`src/rtl/program_loader.sv`:
```
// Program loader: accepts a stream of 3-bit program words into a 16-entry
// store, then exposes opcode/operand pairs to the fetch stage once loaded.
module program_loader (
    input  logic       clk,
    input  logic       rst_n,
    input  logic       load_start,
    input  logic       in_valid,
    input  logic [2:0] in_data,
    input  logic       in_last,
    output logic       in_ready,
    output logic       load_done,
    output logic [4:0] prog_len,
    input  logic [3:0] rd_ptr,
    output logic [2:0] rd_opcode,
    output logic [2:0] rd_operand,
    output logic       rd_end
);

    typedef enum logic [1:0] {IDLE, LOAD, DONE} state_t;

    state_t            state, state_nxt;
    logic [15:0][2:0]  words;
    logic [3:0]        wr_ptr;
    logic              hs;
    logic              last_word;

    // A restart pulse always wins over a word offered in the same cycle.
    assign hs        = in_valid && in_ready && !load_start;
    // The store fills at word 15; that word terminates the load even without in_last.
    assign last_word = in_last || (wr_ptr == 4'd15);

    // State register
    always_ff @(posedge clk or negedge rst_n) begin
        if (!rst_n) state <= IDLE;
        else        state <= state_nxt;
    end

    // Next-state logic
    always_comb begin
        state_nxt = state;
        case (state)
            IDLE: if (load_start) state_nxt = LOAD;
            LOAD: begin
                if (load_start)            state_nxt = LOAD;
                else if (hs && last_word)  state_nxt = DONE;
            end
            DONE: if (load_start) state_nxt = LOAD;
            default: state_nxt = IDLE;
        endcase
    end

    // Registered status flags track the state they will reflect next cycle
    always_ff @(posedge clk or negedge rst_n) begin
        if (!rst_n) begin
            in_ready  <= 1'b0;
            load_done <= 1'b0;
        end else begin
            in_ready  <= (state_nxt == LOAD);
            load_done <= (state_nxt == DONE);
        end
    end

    // Program store, write pointer and length
    always_ff @(posedge clk or negedge rst_n) begin
        if (!rst_n) begin
            words    <= '0;
            wr_ptr   <= 4'd0;
            prog_len <= 5'd0;
        end else if (load_start) begin
            words    <= '0;
            wr_ptr   <= 4'd0;
            prog_len <= 5'd0;
        end else if (hs) begin
            words[wr_ptr] <= in_data;
            if (wr_ptr != 4'd15)    wr_ptr   <= wr_ptr + 4'd1;
            if (prog_len != 5'd16)  prog_len <= prog_len + 5'd1;
        end
    end

    // Read port: only even pointers address an opcode/operand pair, and only
    // a completed load is visible to the fetch stage.
    always_comb begin
        rd_opcode  = 3'b000;
        rd_operand = 3'b000;
        if (state == DONE && !rd_ptr[0]) begin
            rd_opcode  = words[rd_ptr];
            rd_operand = words[{rd_ptr[3:1], 1'b1}];
        end
        rd_end = (state != DONE) || (({1'b0, rd_ptr} + 5'd1) >= prog_len);
    end

endmodule

```
`config.mk`:
```
export PLATFORM = ihp-sg13g2
export DESIGN_NAME = program_loader
export DESIGN_NICKNAME = d
export VERILOG_FILES = /design/src/rtl/program_loader.sv
export SDC_FILE = /design/constraint.sdc
export NUM_CORES = 1
export LEC_CHECK = 0
export BUFFER_PORTS_ARGS = -buffer_cell sg13g2_buf_4
export CAP_MARGIN = 20
export CORE_MARGIN = 30
export CORE_UTILIZATION = 44
export CTS_CLUSTER_DIAMETER = 50
export CTS_CLUSTER_SIZE = 6
export DETAILED_ROUTE_END_ITERATION = 10
export GPL_TIMING_DRIVEN = 0
export PLACE_DENSITY = 0.59
export SKIP_LAST_GASP = 1
export SLEW_MARGIN = 10
export SYNTH_ARGS = -nofsm -noshare
export SYNTH_HDL_FRONTEND = slang
export SYNTH_SLANG_ARGS = --single-unit
```
`constraint.sdc`:
```
create_clock -name clk -period 1.7 [get_ports clk]
set_input_delay 0.255 -clock clk [delete_from_list [all_inputs] [get_ports clk]]
set_output_delay 0.255 -clock clk [all_outputs]
set_load 0.1 [all_outputs]
```
==> qor.tcl, run 1 <==
set qor(postSynthNetCount) 365
set qor(hold_buffers) 0
set qor(layout_common_cells) {sg13g2_a21oi_1, sg13g2_nand2_1, sg13g2_dfrbpq_1}
set qor(rr_worst_depth) 6
set qor(cts_setup_buffers) 0
set qor(power.density_cell_area_mw_per_mm2) 487.6
set qor(global_route_wire_length_before_repair_mm) 20.91
set qor(dp_worst_setup_slack_ns) -0.04161
set qor(crit-reg2reg-launch) {wr_ptr[0]}
set qor(fanout_violations) 1
set qor(grt_setup_unrepaired) {no}
set qor(first_global_vias) 2990
set qor(grt_max_degree) 17
set qor(worstSkewPairLatency_ns) 0.34
set qor(drt_pass1_iterations) 4
set qor(yosys.area.top_type) {sg13g2_dfrbpq_1}
set qor(antenna_cells) 0
set qor(report.final.slew_viol_count) 0
set qor(io_pins) 26
set qor(hold_start) {in_data[2]}
set qor(fp.dieW_um) 175.7
set qor(initial_utilization_pct) 45.06
set qor(std_cell_rows) 30
set qor(finalHoldViolations) 0
set qor(maxSlewHeadroom_pct) 87.73
set qor(post_synth_inst_count) 353
set qor(drcViolationCount) 0
set qor(max_slew.worst_pin.slew_ns) 0.3076
set qor(period_share_pct) 94.15
set qor(die-area_mm2) 0.03086
set qor(regToRegSetupSlack_ns) 0.27
set qor(synthMuxAreaShare_pct) 7.429
set qor(ys_dominant_reg_cell) {sg13g2_dfrbpq_1}
set qor(clk_root_buffer_cell) {sg13g2_buf_4}
set qor(crit_required_ns) 1.44
set qor(detailed_place_hpwl_mm) 10.16
set qor(synthSimpleGateAreaFrac_pct) 20.04
set qor(numCtsBuffers) 17
set qor(clk_pin_slew_worst_paths_ns) 0.03
set qor(failed_checks) {fanout limit}
set qor(final_util_pct) 53.07
set qor(clock_path_buffers) 2
set qor(max_cap_viol_count) 0
set qor(post_drt_via_cell_ratio) 6.525
set qor(worst_hold_path.num_cells) 3
set qor(worstSetupPathType) {in2out}
set qor(tritoncts_clock_tree) {done}
set qor(cts.sink_count) 59
set qor(die_h_um) 175.7
set qor(initial_antenna_violation_count) 0
set qor(power.ir.vdd_worst_mv) 4.477
set qor(worstHoldEndpoint) {words[47]}
set qor(worst_slack_ns) 0.09938
set qor(achievable-frequency_ghz) 0.6248
set qor(yosys.cell_types.count) 30
set qor(mostFrequentLayoutCell) {sg13g2_a21oi_1}
set qor(routability_driven_placement_congestion_ratio) 0.4883
set qor(yosys_register_bits) 59
set qor(mappedNetlistArea_mm2) 0.005886
set qor(final-setup-viol-count) 0
set qor(antenna_violating_nets_post_route) 0
set qor(crit_path_start_kind) {input pin}
set qor(skew_ns) 0.005321
set qor(route.metal4.wl_um) 182
set qor(nNetsFinal) 437
set qor(route.detailed.wl_per_inst_um) 30.68
set qor(ctsHtreeMaxLevel) 4
set qor(classification_of_the_worst_slack_hold_path) {in2reg}
set qor(run_status) {complete, but fails checks}
set qor(global_route.usage.total_pct) 6.111
set qor(drive_gt1_share_pct) 14.61
set qor(crit_fanout) 8
set qor(wl_metal2_mm) 6.684
set qor(detail_route.iter0.violations) 102
set qor(tap-cell-count) 0
set qor(worstSetupEndpointType) {output port}
set qor(ys.warnings.count) 1
set qor(yosysSeqAreaShare_pct) 49.11
set qor(wl_metal3_mm) 6.569
set qor(yosys.area_share.xor_xnor_pct) 0.9864
set qor(core_region_area_mm2) 0.01306
set qor(dr.max_layer_used) {Metal4}
set qor(synthToLayoutAreaGrowth_pct) 17.79
set qor(synthTopCellsByArea) {sg13g2_dfrbpq_1, sg13g2_a21oi_1, sg13g2_nand2_1}
set qor(post-route-min-period_ns) 1.601
set qor(synth_comb_area_leader) {simple AND/OR/NAND/NOR gates}
set qor(synth.avg_cell_area_um2) 16.67
set qor(totalWireLength_mm) 13.44
set qor(r2r_end) {words[17]}
set qor(grt_overflow) 0
set qor(route.vias.total) 2858
set qor(synth_compound_gate_area_share_pct) 16.89
set qor(yosys.area.top_type_share_pct) 49.11
set qor(placement.io_buffers) 23
set qor(arrival_ns) 1.35
set qor(fin_setup_tns_ns) 0
set qor(p_leak_nw) 416.4
-- final cells by class --
| type | instances | area [µm²] |
|---|---|---|
| fill | 754 | 6131 |
| sequential | 59 | 2892 |
| multi-input combinational | 262 | 2669 |
| timing repair buffer | 53 | 553.4 |
| clock buffer | 27 | 464.5 |
| buffer | 23 | 277.6 |
| inverter | 9 | 48.99 |
| clock inverter | 5 | 27.22 |
-- routing by layer --
layer   GRT usage (%)  vias up
Metal5              0        -
Metal4        0.08653        0
Metal3          10.63       36
Metal2          14.09     1377
Metal1              -     1445
-- worst max-delay path, cell delays in order --
cell and delay (ns):
sg13g2_buf_4 0.14, sg13g2_buf_4 0.14, sg13g2_buf_2 0.19, sg13g2_mux4_1 0.31, sg13g2_o21ai_1 0.10, sg13g2_nand2_1 0.07, sg13g2_buf_4 0.14
-- worst max path at each step --
stage                          to      start  cells past startpoint
CTS                  rd_opcode[2]  rd_ptr[1]                      7
global route         rd_opcode[2]   state[0]                      6
floorplan           rd_operand[0]  load_done                      3
finish               rd_opcode[2]  rd_ptr[1]                      7
detailed placement   rd_opcode[2]  rd_ptr[1]                      7
global placement     rd_opcode[2]  rd_ptr[1]                      6
-- synthesized netlist by cell type (2+ instances only) --
cell type / count
sg13g2_a21oi_1: 64
sg13g2_nand2_1: 62
sg13g2_dfrbpq_1: 59
sg13g2_o21ai_1: 43
sg13g2_nor2_1: 20
sg13g2_nand2b_1: 19
sg13g2_mux4_1: 11
sg13g2_buf_1: 10
sg13g2_inv_1: 9
sg13g2_buf_4: 8
sg13g2_nor3_1: 6
sg13g2_and2_1: 4
sg13g2_nand3_1: 4
sg13g2_nor2_2: 4
sg13g2_nor4_2: 4
sg13g2_buf_8: 3
sg13g2_nand4_1: 3
sg13g2_or2_1: 3
sg13g2_buf_2: 2
sg13g2_nor2b_1: 2
sg13g2_nor4_1: 2
sg13g2_xnor2_1: 2
sg13g2_xor2_1: 2
-- sequential cells by signal (all words and copies together), names as in the netlist --
name and cells:
prog_len 5, load_done 1, state 1, wr_ptr 4
words 48
-- stage by stage --
stage | std cells | power [mW] | hold slack, ns | area [µm²]
finish | 438 | 3.380 | 0.1233 | 6933
detailed placement | 406 | 2.172 | 0.2978 | 6439
CTS | 438 | 3.394 | 0.1054 | 6933
floorplan | 353 | 2.072 | 0.2816 | 5888
global placement | 376 | 2.155 | 0.2935 | 6222
global route | 438 | 3.472 | 0.09386 | 6933
-- cell families (layout without fill, tap and decap cells) --
kind of cell / Yosys count / after routing
flops: 59 / 59
mux: 12 / 12
xor+xnor: 4 / 4
simple gates: 137 / 137
compound gates: 109 / 109
buf+inv: 32 / 117
-- where the power goes --
group / internal [mW] / switching, mW
Clock: 0.783 / 0.444
Sequential: 1.90 / 0.0191
Combinational: 0.0905 / 0.141
Total: 2.78 / 0.604
-- timing repair --
item                                    in CTS  in global routing
endpoints found under the hold margin        0                  0
endpoints found under the setup margin       2                  0
gates resized for setup                      1                  0
Note: power is estimated with default switching activity, not from simulation.
==> inputs of run 2 (changes only) <==
--- a/config.mk
+++ b/config.mk
@@ -14,6 +14,7 @@
 export DETAILED_ROUTE_END_ITERATION = 10
 export GPL_TIMING_DRIVEN = 0
 export PLACE_DENSITY = 0.59
+export RECOVER_POWER = 50
 export SKIP_LAST_GASP = 1
 export SLEW_MARGIN = 10
 export SYNTH_ARGS = -nofsm -noshare
==> run 2 against run 1 <==
Compared with the run above:
- count of clock-buffer cells in the layout unchanged
- worst hold slack worse by 0.0011 ns
- total power about the same
- cell count unchanged
- the flow still finishes with violations (fanout limit)
- non-clock buffer count unchanged
==> qor.tcl, run 2 (same netlist as run 1, synthesis figures left out) <==
set qor(initial_utilization_pct) 45.06
set qor(period_share_pct) 94.24
set qor(numCtsBuffers) 17
set qor(postPlaceCellArea_mm2) 0.006439
set qor(std_cell_rows) 30
set qor(crit_fanout) 8
set qor(wl_metal2_mm) 6.733
set qor(clock_path_buffers) 2
set qor(gr-max-usage-layer) {Metal2}
set qor(tritoncts_clock_tree) {done}
set qor(p_leak_nw) 416.7
set qor(first_global_vias) 2990
set qor(achievable-frequency_ghz) 0.6242
set qor(max_cap_viol_count) 0
set qor(post_drt_via_cell_ratio) 6.548
set qor(clk_pin_slew_worst_paths_ns) 0.03
set qor(maxSlewHeadroom_pct) 83.10
set qor(global_route_wire_length_before_repair_mm) 20.91
set qor(mostFrequentLayoutCell) {sg13g2_a21oi_1}
set qor(global_route.usage.total_pct) 6.111
set qor(fanout_violations) 1
set qor(crit_path_start_kind) {input pin}
set qor(synthToLayoutAreaGrowth_pct) 17.54
set qor(drcViolationCount) 0
set qor(nNetsFinal) 437
set qor(layout_common_cells) {sg13g2_a21oi_1, sg13g2_nand2_1, sg13g2_dfrbpq_1}
set qor(worstSetupPathType) {in2out}
set qor(grt_util_metal2_pct) 14.09
set qor(ctsHtreeMaxLevel) 4
set qor(grt_overflow) 0
set qor(totalWireLength_mm) 13.46
set qor(wl_metal3_mm) 6.583
set qor(die_h_um) 175.7
set qor(final-setup-viol-count) 0
set qor(power.density_cell_area_mw_per_mm2) 488.5
set qor(cts.sink_count) 59
set qor(fp.dieW_um) 175.7
set qor(detail_route.iter0.violations) 112
set qor(drive_gt1_share_pct) 14.16
set qor(largestRegisters) {words (48), prog_len (5), wr_ptr (4)}
set qor(detailed_place_hpwl_mm) 10.16
set qor(failed_checks) {fanout limit}
set qor(grt_use_metal4_pct) 0.08653
set qor(arrival_ns) 1.35
set qor(initial_antenna_violation_count) 0
set qor(skew_ns) 0.005554
set qor(clk_root_buffer_cell) {sg13g2_buf_4}
set qor(power.ir.vdd_worst_mv) 4.478
set qor(antenna_violating_nets_post_route) 0
set qor(grt_max_degree) 17
set qor(drt_pass1_iterations) 4
set qor(report.final.slew_viol_count) 0
set qor(io_pins) 26
set qor(grt_setup_unrepaired) {no}
set qor(worstSetupEndpointType) {output port}
set qor(largest_register_ffs) 48
set qor(classification_of_the_worst_slack_hold_path) {in2reg}
set qor(post-route-min-period_ns) 1.602
set qor(run_status) {complete, but fails checks}
set qor(max_slew.worst_pin.slew_ns) 0.4237
set qor(crit_required_ns) 1.44
set qor(core_region_area_mm2) 0.01306
set qor(worstSkewPairLatency_ns) 0.34
set qor(route.metal4.wl_um) 142
set qor(final_area_mm2) 0.006918
set qor(worst_hold_slack_ns) 0.1222
set qor(finalHoldViolations) 0
set qor(route.detailed.wl_per_inst_um) 30.73
set qor(hold_buffers) 0
set qor(registers.top_by_ff_count) {words}
set qor(grt.metal3_usage_pct) 10.63
set qor(placement.io_buffers) 23
set qor(die-area_mm2) 0.03086
set qor(tap-cell-count) 0
set qor(antenna_cells) 0
set qor(route.vias.total) 2868
set qor(routability_driven_placement_congestion_ratio) 0.4883
## run 2: changes by cell type in the layout (fill, tap and decap cells not counted)
cell	change
sg13g2_buf_1	+2
sg13g2_buf_4	-2
## run 2: through the flow
| stage | worst slack, ns | util [%] | instances | power [mW] | TNS [ns] |
|---|---|---|---|---|---|
| after floorplan | -0.04808 | - | 353 | 2.072 | -0.1819 |
| after global placement | 0.2489 | 47.63 | 376 | 2.155 | 0 |
| after detailed placement | -0.04161 | 49.29 | 406 | 2.172 | -0.08014 |
| after CTS | 0.09247 | 53.07 | 438 | 3.394 | 0 |
| after global routing | 0.01778 | 52.96 | 438 | 3.471 | 0 |
| final | 0.09785 | 52.96 | 438 | 3.380 | 0 |
## run 2: final cells by class
class / instances / area [µm²]
fill: 756 / 6145
buffer: 23 / 277.6
clock inverter: 5 / 27.22
timing repair buffer: 53 / 538.9
inverter: 9 / 48.99
sequential: 59 / 2892
clock buffer: 27 / 464.5
multi-input combinational: 262 / 2669
## run 2: worst max-delay path: stages
cell	delay, ns
sg13g2_buf_4	0.14
sg13g2_buf_4	0.14
sg13g2_buf_2	0.19
sg13g2_mux4_1	0.31
sg13g2_o21ai_1	0.10
sg13g2_nand2_1	0.07
sg13g2_buf_4	0.14
## run 2: final timing paths
path | start | to | slack [ns] | cells past startpoint
max | rd_ptr[1] | rd_opcode[2] | 0.1 | 7
min | in_data[2] | words[47] | 0.12 | 3
max reg2reg | wr_ptr[0] | words[17] | 0.28 | 6
min reg2reg | load_done | state[0] | 0.31 | 1
max in group asynchronous | rst_n | words[31] | 1.06 | 3
min in group asynchronous | rst_n | words[35] | 0.32 | 2
## run 2: power breakdown
group          switching (mW)  internal [mW]
registers              0.0189           1.90
clock network           0.444          0.783
logic                   0.141         0.0898
## run 2: layer usage
metal | share of wire (%) | up-vias
Metal5 | 0 | -
Metal4 | 1.1 | 0
Metal3 | 49 | 33
Metal2 | 50 | 1391
Metal1 | - | 1444
## run 2: timing repair
action                                  4_1_cts  5_1_grt
gates resized for setup                       1        0
endpoints found under the setup margin        2        0
setup buffers                                 0        0
